`src/rtl/seven_seg_capture.sv`:
```
`default_nettype none
// ============================================================================
//  Module      : seven_seg_capture
//  Description : Debounces a multiplexed active-low 7-segment bus and
//                assembles the four scanned digits into coherent frames.
//  Revision    : 1.0 - initial release
// ============================================================================
module seven_seg_capture #(
    parameter int unsigned STABLE_CYCLES = 2
) (
    input  logic       clk,
    input  logic       rst_n,
    input  logic [6:0] seg,
    input  logic [3:0] an,
    output logic [3:0] digit0,
    output logic [3:0] digit1,
    output logic [3:0] digit2,
    output logic [3:0] digit3,
    output logic       frame_valid,
    output logic       seg_err,
    output logic       an_err
);

    localparam logic [7:0]  C_STABLE = 8'(STABLE_CYCLES);
    localparam logic [10:0] C_IDLE   = {4'b1111, 7'h7F};

    logic [10:0]     in_q;
    logic [7:0]      cnt_q, cnt_d;
    logic            done_q, done_d;
    logic [3:0][3:0] cap_q, cap_d;
    logic [3:0][3:0] dig_q, dig_d;
    logic [3:0]      mask_q, mask_d;
    logic            fv_q, fv_d, se_q, se_d, ae_q, ae_d;

    logic            w_change, w_accept, w_one_low, w_multi_low;
    logic [3:0]      w_low;
    logic [1:0]      w_pos;
    logic [4:0]      w_dec;

    function automatic logic [4:0] f_decode(input logic [6:0] g);
        case (g)
            7'h40:   return {1'b1, 4'h0};
            7'h79:   return {1'b1, 4'h1};
            7'h24:   return {1'b1, 4'h2};
            7'h30:   return {1'b1, 4'h3};
            7'h19:   return {1'b1, 4'h4};
            7'h12:   return {1'b1, 4'h5};
            7'h02:   return {1'b1, 4'h6};
            7'h78:   return {1'b1, 4'h7};
            7'h00:   return {1'b1, 4'h8};
            7'h10:   return {1'b1, 4'h9};
            7'h08:   return {1'b1, 4'hA};
            7'h03:   return {1'b1, 4'hB};
            7'h46:   return {1'b1, 4'hC};
            7'h21:   return {1'b1, 4'hD};
            7'h06:   return {1'b1, 4'hE};
            7'h0E:   return {1'b1, 4'hF};
            default: return 5'b0_0000;
        endcase
    endfunction

    assign w_change = ({an, seg} != in_q);
    // done_q blocks re-acceptance when the counter saturates at STABLE_CYCLES=255
    assign w_accept = (cnt_q == C_STABLE) && !done_q;

    always_comb begin
        cnt_d  = cnt_q;
        done_d = done_q;
        if (w_change) begin
            cnt_d  = 8'd1;
            done_d = 1'b0;
        end else begin
            if (cnt_q != 8'hFF) begin
                cnt_d = cnt_q + 8'd1;
            end
            done_d = done_q | w_accept;
        end
    end

    assign w_low       = ~in_q[10:7];
    assign w_one_low   = (w_low != 4'd0) && ((w_low & (w_low - 4'd1)) == 4'd0);
    assign w_multi_low = (w_low != 4'd0) && !w_one_low;
    assign w_pos       = w_low[1] ? 2'd1 : w_low[2] ? 2'd2 : w_low[3] ? 2'd3 : 2'd0;
    assign w_dec       = f_decode(in_q[6:0]);

    always_comb begin
        cap_d  = cap_q;
        mask_d = mask_q;
        dig_d  = dig_q;
        fv_d   = 1'b0;
        se_d   = 1'b0;
        ae_d   = 1'b0;
        if (w_accept) begin
            if (w_multi_low) begin
                ae_d = 1'b1;
            end else if (w_one_low) begin
                if (w_dec[4]) begin
                    cap_d[w_pos] = w_dec[3:0];
                    mask_d       = mask_q | w_low;
                    // Completion snapshot includes the value written this edge
                    if (mask_d == 4'b1111) begin
                        dig_d  = cap_d;
                        mask_d = 4'b0000;
                        fv_d   = 1'b1;
                    end
                end else begin
                    se_d = 1'b1;
                end
            end
        end
    end

    always_ff @(posedge clk or negedge rst_n) begin
        if (!rst_n) begin
            in_q   <= C_IDLE;
            cnt_q  <= 8'd0;
            done_q <= 1'b0;
            cap_q  <= '0;
            dig_q  <= '0;
            mask_q <= 4'b0000;
            fv_q   <= 1'b0;
            se_q   <= 1'b0;
            ae_q   <= 1'b0;
        end else begin
            in_q   <= {an, seg};
            cnt_q  <= cnt_d;
            done_q <= done_d;
            cap_q  <= cap_d;
            dig_q  <= dig_d;
            mask_q <= mask_d;
            fv_q   <= fv_d;
            se_q   <= se_d;
            ae_q   <= ae_d;
        end
    end

    assign digit0      = dig_q[0];
    assign digit1      = dig_q[1];
    assign digit2      = dig_q[2];
    assign digit3      = dig_q[3];
    assign frame_valid = fv_q;
    assign seg_err     = se_q;
    assign an_err      = ae_q;

endmodule
`default_nettype wire

```
`config.mk`:
```
export PLATFORM = ihp-sg13g2
export DESIGN_NAME = seven_seg_capture
export DESIGN_NICKNAME = d
export VERILOG_FILES = /design/src/rtl/seven_seg_capture.sv
export SDC_FILE = /design/constraint.sdc
export NUM_CORES = 1
export LEC_CHECK = 0
export BUFFER_PORTS_ARGS = -buffer_cell sg13g2_buf_2
export CAP_MARGIN = 25
export CORE_MARGIN = 20
export CORE_UTILIZATION = 45
export CTS_CLUSTER_DIAMETER = 40
export DETAILED_ROUTE_END_ITERATION = 12
export GPL_ROUTABILITY_DRIVEN = 0
export MAX_ROUTING_LAYER = Metal4
export PLACE_DENSITY = 0.62
export SYNTH_ARGS = -nofsm -noshare
export SYNTH_HDL_FRONTEND = slang
export SYNTH_SLANG_ARGS = --single-unit
```
`constraint.sdc`:
```
create_clock -name clk -period 1.88 [get_ports clk]
set_clock_uncertainty 0.1 [all_clocks]
set_input_delay 0.282 -clock clk [delete_from_list [all_inputs] [get_ports clk]]
set_output_delay 0.282 -clock clk [all_outputs]
set_load 0.02 [all_outputs]
```
==> metrics.txt, run 1 <==
initial antenna violation count 0; largest net degree at the start of global routing 17; number of remaining DRC errors 0; FILL cells between 600 and 700; CTS resizes 0; Avg Inst Size Synth 20.1 um2; Worst EP required 1.98 ns; Crit path largest cell delay roughly 0.27 ns; worst reg2reg path startpoint in_q[1]; Slew headroom about 82%; Post-Syn Nets 286; Worst VDD drop roughly 0.0049 V; DRT Metal2 WL 4240 um; worst hold-check path type primary input to async pin; crit-path max FO 8; Critical Path Source Type register; first-pass GRT wire length 13,500 um; failing checks max-fanout violations; Num CTS Buffers 17; most frequent CP cell buf_1; Tot GR Track Use 7.46%; max-fanout violation count 1; Core Area ~12,000 um2; status finished, violations left; gate count after technology mapping 273; Ys Warns 1; clock sink count 59; diode count 0; Tmin final 1.67 ns; count of final setup violators 0; worst reg2reg path endpoint cap_q[4]; sequential share of the synthesized area 52.7%; Port-buffer cells 31; CP Depth 9; clock root buffer buf_4; Skew-Pair Late Insertion Delay 0.32 ns; Crit path arrival time 1.77 ns; CP Launch Point in_q[1]; num rows 28; share of cells above drive strength 1 16.9%; Max clock buf depth 2; dominant cells by area after synthesis dfrbpq_1 53%, mux2_1 16%, buf_8 3.4%; slowest CP cell dfrbpq_1; Antenna Nets Post-Route 0; # IOs 32; largest area contributor in the netlist dfrbpq_1; multi-input logic area 2180 um2; GRT overflow 0; FF+latch area 2890 um2; H-tree depth 4; Final HPWL DP between 6000 and 7000 um; Main synth FF type dfrbpq_1; # Post-CTS Setup Buffers 0; FMAX 598 MHz; final instance area 6320 um2; # nets final 360; Final Max Tran Viols 0; Yosys top cell area share 52.7%; Final Hold Viols 0; setup slack, reg-to-reg 0.21 ns; Metal3 routed WL 3970 um; DIE HEIGHT 150 um; Metal4 wire len 82 um; count of buffer and inverter cells on the critical path 3; well tap count 0; Routed WL per cell 23.7 um; Post-Place Cell Area 5720 um2; Initial Utilization 47.2%; synth unique cells 32; Finished Layout Cells 350; Die ar. around 23,000 um2; crit share post-route 88.9%; RSZ-0062 raised after global routing false; Clock transition at path regs 0.03 ns; drt via density 5.90; Critical Path End cap_q[4]; crit path capture type register; post-cts hold buffer count 11; initial DRC count 130; CTS tree built; Yosys reg bits 59; kind of cell adding the most delay to the critical path buffers and inverters; TNS Setup 0 ns; power density over cell area 448 nW/um2; Cell Area, Synth 5490 um2; Max-Cap Viols 0; placed cell count 317; Area Growth Syn to Fin 15.1%; static leakage 372 nW; WS Path Type register to register; Worst Reg2Reg Path Length in Cells 9; vias in the first global route approximately 2,300; Worst Max-Slew Pin Slew 0.440 ns; Power Total roughly 2.8 mW; Die W between 150 and 200 um; routed wire length 8290 um; worst path cell trace buf_1 > nor2_1 > a22oi_1 > a21o_1 > nand4_1 > buf_1 > nand3_1 > buf_1 > mux2_1; total number of vias 2,065; Pre-Repair DR Iteration Count 6
-- worst min path at each step --
stage               from   endpoint
3_5_place_dp   mask_q[2]  mask_q[2]
4_1_cts            rst_n   cnt_q[1]
5_1_grt            rst_n   cnt_q[5]
6_report           rst_n   cnt_q[1]
2_1_floorplan  mask_q[1]  mask_q[1]
3_3_place_gp   mask_q[1]  mask_q[1]
-- registers in the layout, summed over array words and instances (netlist names) --
| register | flops |
|---|---|
| frame_valid | 1 |
| mask_q | 4 |
| digit0 | 4 |
| digit3 | 4 |
| digit2 | 4 |
| digit1 | 4 |
| done_q | 1 |
| in_q | 11 |
| an_err | 1 |
| seg_err | 1 |
| cnt_q | 8 |
| cap_q | 16 |
-- logic make-up after synthesis --
logic type / synth area share [%]
AOI/OAI and AO/OA: 4.20
xor gates and xnor gates: 4.76
DFF: 52.7
and+or+nand+nor: 14.6
muxes: 16.2
buffers and inverters: 7.61
-- synthesized netlist by cell type, types with 2 or more instances --
library cell	count
xnor2_1	13
a22oi_1	3
and3_1	2
buf_4	3
nand3b_1	3
a21oi_1	9
a221oi_1	4
and2_1	2
nor3_1	10
mux2_1	49
nor4_2	2
nand2_2	2
nand2_1	7
nand4_1	5
nand2b_1	6
nor3_2	2
nor2_1	23
o21ai_1	5
xor2_1	5
buf_1	2
nor2b_1	3
nand3_1	7
nor4_1	6
buf_8	8
dfrbpq_1	59
inv_1	23
buf_2	5
-- metal layers --
layer	GRT usage (%)	part of all wire, %
Metal2	12.3	51
Metal3	9.48	48
Metal4	0	0.99
Metal5	-	0
-- through the flow --
stage	hold WS [ns]	setup WS, ns	utilization, %
after floorplan	0.166	0.502	-
after global placement	0.181	0.193	49.1
after detailed placement	0.186	0.215	49.1
after CTS	0.0585	0.199	54.3
after global routing	0.0489	0.0418	54.3
final	0.0688	0.209	54.3
-- area by class of cell --
| type | count | share of cell area, % |
|---|---|---|
| Clock buffer | 17 | 6.21 |
| Clock inverter | 5 | 0.431 |
| Inverter | 23 | 1.98 |
| Multi-Input combinational cell | 173 | 34.5 |
| Sequential cell | 59 | 45.8 |
| Timing Repair Buffer | 73 | 11.1 |
-- layout by cell type, fill, tap and decap left out, types with 7 or more instances in the layout --
cell	count
inv_1	28
mux2_1	49
nand3_1	7
dlygate4sd3_1	11
xnor2_1	13
buf_8	16
nand2_1	7
buf_1	28
nor3_1	10
a21oi_1	9
dfrbpq_1	59
buf_2	32
nor2_1	23
-- power by group --
group | internal [mW] | total, mW | switching (mW)
Clock | 0.647 | 0.995 | 0.348
Combinational | 0.0580 | 0.125 | 0.0664
Sequential | 1.70 | 1.71 | 0.0120
-- worst reg2reg max path, stage by stage (launching register included) --
cell and delay, ns:
dfrbpq_1 0.27, buf_1 0.15, nor2_1 0.06, a22oi_1 0.08, a21o_1 0.15, nand4_1 0.21
buf_1 0.14, nand3_1 0.04, buf_1 0.16, mux2_1 0.19
No activity file was read; power rests on OpenSTA's default activity.
==> run 2: changes to the inputs <==
- BUFFER_PORTS_ARGS: -buffer_cell sg13g2_buf_2 -> unset
- CELL_PAD_IN_SITES_DETAIL_PLACEMENT: unset -> 0
- CELL_PAD_IN_SITES_GLOBAL_PLACEMENT: unset -> 2
- CORE_UTILIZATION: 45 -> 35
- DONT_BUFFER_PORTS: unset -> 1
- PLACE_DENSITY: 0.62 -> 0.64
==> metrics.txt, run 2 (synthesized netlist as in run 1, its figures left out) <==
Area Growth Syn to Fin 11.4%; crit path capture type register; RSZ-0062 raised after global routing false; sw frac 15.7% (+0.61 points); Tot GR Track Use 6.71% (-0.74 points); drt via density 6.16 (+4.4%); TNS Setup 0 ns (unchanged); static leakage 595 nW (+60%); max-fanout violation count 1 (unchanged); Die ar. 27,300 um2 (+21%); Tmin final 1.67 ns (-0.00474 ns); Core Area 15,100 um2 (+30%); WS Path Type register to register; largest net degree at the start of global routing 27 (+10); Clock transition at path regs 0.03 ns (about the same); Num CTS Buffers 17 (unchanged); top flop regs cap_q (16), in_q (11), cnt_q (8); Skew-Pair Late Insertion Delay 0.33 ns (about the same); commonest non-fill, non-tap cell in the layout dfrbpq_1; DIE HEIGHT 165 um (+9.8%); worst hold-check path type primary input to register; clock root buffer buf_4; FMAX 600 MHz (+0.28%); Slew headroom 79.1% (-3.3 points); Logic pwr share 4.2% (-0.2 points); diode count 0 (unchanged); count of buffer and inverter cells on the critical path 1 (-2); most frequent cells in the layout 59 x dfrbpq_1, 49 x mux2_1, 31 x buf_1; clock sink count 59 (unchanged); # nets final 336 (-6.7%); CTS tree built; largest reg by FF count cap_q; Worst VDD drop 0.00615 V (+25%); # IOs 32 (unchanged); count of final setup violators 0 (unchanged); Crit path largest cell delay 0.28 ns (about the same); num rows 32 (+14%); clock share of power 35.8% (+0.6 points); number of remaining DRC errors 0 (unchanged); Antenna Nets Post-Route 0 (unchanged); failing checks max-fanout violations; initial DRC count 57 (-56%); Final Hold Viols 0 (unchanged); Crit path arrival time 1.77 ns (about the same); slowest CP cell nand3_1; status finished, violations left; Final Max Tran Viols 0 (unchanged); total number of vias 2,008 (-2.8%); vias in the first global route 2,182 (-6.1%); Critical Path Source Type register; P_int 2.40 mW (-0.13%); GRT overflow 0 (unchanged); H-tree depth 4 (unchanged); crit-path max FO 7 (-1); Max-Cap Viols 0 (unchanged); worst path cell trace nor4_2 > nand4_1 > a221oi_1 > buf_1 > nand3_1 > mux2_1; NetSw 0.446 mW (+4.7%); power density over cell area 466 nW/um2 (+3.9%); Port-buffer cells 0 (-100%); Final HPWL DP 6050 um (-1.4%); Worst Max-Slew Pin Slew 0.523 ns (+0.0838 ns); Die W 165 um (+9.8%); share of cells above drive strength 1 8.90% (-8.0 points); first-pass GRT wire length 14,200 um (+5.1%); Min Hold Slack 0.158 ns (+0.0889 ns); max reg flops 16 (unchanged); Pre-Repair DR Iteration Count 4 (-2); Worst EP required 1.99 ns (about the same); crit share post-route 88.7% (-0.25 points); Max clock buf depth 2 (unchanged); Routed WL per cell 28.5 um (+20%); Initial Utilization 36.3% (-11 points); routed wire length 9290 um (+12%); kind of cell adding the most delay to the critical path simple AND/OR/NAND/NOR gates; well tap count 0 (unchanged); initial antenna violation count 0 (unchanged); Sequential Power Share 60.0% (-0.4 points)
## run 2: changes by cell type in the layout (fill, tap and decap cells not counted), sizes merged
cell / before / now
buf: 79 / 52
dlygate4sd3: 11 / 14
## run 2: what timing repair did
action,4_1_cts,5_1_grt
endpoints found under the setup margin,0,15
resized for setup,0,1
hold buffers,14,0
setup buffers,0,3
hold endpoints to repair,37,0
## run 2: layout make-up
| class | count | area (um2) |
|---|---|---|
| timing repair buffer | 49 | 501 |
| inverter | 23 | 125 |
| clock inverter | 5 | 27.2 |
| fill | 928 | 8980 |
| clock buffer | 17 | 392 |
| sequential | 59 | 2890 |
| multi-input combinational | 173 | 2180 |
## run 2: per-layer routing
layer	wire [um]	GRT usage [%]
Metal5	0	-
Metal4	52	0
Metal3	4720	8.98
Metal2	4520	10.5
## run 2: power by group through the flow
stage / combinational, mW / clock, mW / sequential [mW]
after floorplan: 0.0814 / 0 / 1.72
after global placement: 0.0824 / 0 / 1.72
after detailed placement: 0.0811 / 0 / 1.73
after CTS: 0.117 / 1.05 / 1.71
after global routing: 0.134 / 1.10 / 1.71
final: 0.120 / 1.02 / 1.71
## run 2: final timing paths
| kind | depth (start not counted) | slack, ns | startpoint | to |
|---|---|---|---|---|
| min in group asynchronous | 2 | 0.53 | rst_n | cap_q[9] |
| max in group asynchronous | 4 | 0.56 | rst_n | in_q[5] |
| hold / removal | 4 | 0.16 | an[0] | cnt_q[5] |
| setup / recovery | 6 | 0.21 | cnt_q[2] | cap_q[12] |
| setup reg to reg | 6 | 0.21 | cnt_q[2] | cap_q[12] |
| hold reg to reg | 2 | 0.19 | mask_q[1] | mask_q[1] |
## run 2: stage by stage
step                worst slack (ns)  std cells  util, %  cell area (um2)  power [mW]
finish                         0.213        326     40.5             6110        2.85
global placement               0.209        278     35.6             5370        1.81
detailed placement             0.174        278     35.6             5370        1.81
global route                  0.0173        326     40.5             6110        2.94
CTS                            0.165        314     39.9             6020        2.87
floorplan                      0.502        273        -             5490        1.80
## run 2: worst min-delay path: stages
cell	delay, ns
xnor2_1	0.06
nor3_1	0.04
nand3_1	0.10
nor2_1	0.06
==> run 3: changes to the inputs <==
- MAX_ROUTING_LAYER: Metal4 -> unset
==> metrics.txt, run 3 (synthesized netlist as in run 1, its figures left out) <==
status finished, violations left; failing checks max-fanout violations; Tot GR Track Use 4.86% (-1.9 points); Critical Path Source Type register; Crit path largest cell delay 0.25 ns (-0.03 ns); count of final setup violators 0 (unchanged); FMAX 596 MHz (-0.72%); Max clock buf depth 2 (unchanged); Num CTS Buffers 17 (unchanged); num rows 32 (unchanged); Slew headroom 79.5% (+0.40 points); TNS Setup 0 ns (unchanged); initial antenna violation count 0 (unchanged); Final Hold Viols 0 (unchanged); FILL cells 928 (unchanged); H-tree depth 4 (unchanged); Worst EP required 1.99 ns (about the same); crit path capture type register; power density over cell area 466 nW/um2 (+0.12%); routed wire length 9310 um (+0.20%); Metal4 wire len 52 um (unchanged); fin worst setup slack 0.201 ns (-0.0121 ns); Clock transition at path regs 0.03 ns (about the same); slowest CP cell nand3_1; Tmin final 1.68 ns (+0.0121 ns); static leakage 595 nW (unchanged); Post-Place Cell Area 5370 um2 (unchanged); total number of vias 2,004 (-0.20%); most frequent cells in the layout 59 x dfrbpq_1, 49 x mux2_1, 31 x buf_1; share of cells above drive strength 1 8.90% (unchanged); CTS resizes 0 (unchanged); Placement Setup Slack 0.174 ns (unchanged); Skew-Pair Late Insertion Delay 0.33 ns (about the same); Final HPWL DP 6050 um (unchanged); WS Path Type register to register; RSZ-0062 raised after global routing false; initial DRC count 67 (+18%); DIE HEIGHT 165 um (unchanged); drt via density 6.15 (-0.20%); Core Area 15,100 um2 (unchanged); Hold Path Depth 4 (unchanged); Die W 165 um (unchanged); Initial Utilization 36.3% (unchanged); # nets final 336 (unchanged); vias in the first global route 2,155 (-1.2%); crit share post-route 89.3% (+0.64 points); Metal3 routed WL 4700 um (-0.40%); worst reg2reg path endpoint cap_q[12]; largest reg by FF count cap_q; Worst Max-Slew Pin Slew 0.513 ns (-0.00996 ns); number of remaining DRC errors 0 (unchanged); Final Max Tran Viols 0 (unchanged); worst path cell trace buf_1 > nand4_1 > nor4_1 > a221oi_1 > nand4_1 > buf_1 > nand3_1 > mux2_1; final instance area 6110 um2 (unchanged); Pre-Repair DR Iteration Count 4 (unchanged); Die ar. 27,300 um2 (unchanged); worst hold-check path type primary input to register; Area Growth Syn to Fin 11.4% (unchanged); placed cell count 278 (unchanged); max reg flops 16 (unchanged); clock sink count 59 (unchanged); crit-path max FO 6 (-1); hold_sp an[0]; well tap count 0 (unchanged); setup slack, reg-to-reg 0.20 ns (about the same); # IOs 32 (unchanged); multi-input logic area 2180 um2 (unchanged); first-pass GRT wire length 14,300 um (+0.35%); CP Launch Point in_q[3]; Max-Cap Viols 0 (unchanged); FF+latch area 2890 um2 (unchanged); Worst Reg2Reg Path Length in Cells 8 (+2); diode count 0 (unchanged); CTS tree built; Routed WL per cell 28.6 um (+0.20%); Crit path arrival time 1.79 ns (+0.02 ns); largest net degree at the start of global routing 27 (unchanged); max-fanout violation count 1 (unchanged); Antenna Nets Post-Route 0 (unchanged); clock root buffer buf_4; worst reg2reg path startpoint in_q[3]; top flop regs cap_q (16), in_q (11), cnt_q (8); GRT overflow 0 (unchanged); Hold EP cnt_q[1]; Finished Layout Cells 326 (unchanged); Worst VDD drop 0.00616 V (about the same); commonest non-fill, non-tap cell in the layout dfrbpq_1; Port-buffer cells 0 (unchanged); DRT Metal2 WL 4550 um (+0.84%); Power Total 2.85 mW (+0.12%)
## run 3: cell counts in the layout (fill, tap and decap cells not counted)
Identical to the previous run, type by type.
## run 3: how the worst max path moves through the flow
stage | slack (ns) | cells after the start | end
2_1_floorplan | 0.50 | 9 | digit0[0]
3_3_place_gp | 0.21 | 6 | cap_q[4]
4_1_cts | 0.17 | 8 | digit0[1]
6_report | 0.20 | 8 | cap_q[12]
3_5_place_dp | 0.17 | 8 | digit3[0]
5_1_grt | 0.01 | 8 | cap_q[14]
## run 3: routing by layer
layer	vias up	part of all wire, %	track usage (%)
Metal5	-	0	0
Metal3	13	51	8.97
Metal1	1083	-	-
Metal4	0	0.56	0
Metal2	908	49	10.6
## run 3: layout make-up
cell class / instances / area share, %
clock inverter: 5 / 0.445
sequential: 59 / 47.3
timing repair buffer: 49 / 8.19
clock buffer: 17 / 6.41
inverter: 23 / 2.05
multi-input combinational: 173 / 35.6
## run 3: repair_timing
action	CTS	global route
setup buffers	0	3
hold endpoints to repair	37	0
endpoints found under the setup margin	0	15
hold buffers	14	0
## run 3: worst max-delay path, delay by kind of cell, from the launching register on
family,cells,cell delay (ns)
AO/OA/AOI/OAI,1,0.09
buffers and inverters,2,0.25
flip-flops,1,0.24
multiplexers,1,0.19
AND/OR/NAND/NOR,4,0.69
## run 3: report_power, final
part	switching, mW	internal, mW
clock	0.374	0.647
combinational	0.0649	0.0551
sequential	0.0109	1.70
## run 3: through the flow
| step | utilization [%] | hold WS (ns) |
|---|---|---|
| after global routing | 40.5 | 0.169 |
| after CTS | 39.9 | 0.162 |
| after floorplan | - | 0.166 |
| after detailed placement | 35.6 | 0.186 |
| final | 40.5 | 0.168 |
| after global placement | 35.6 | 0.182 |
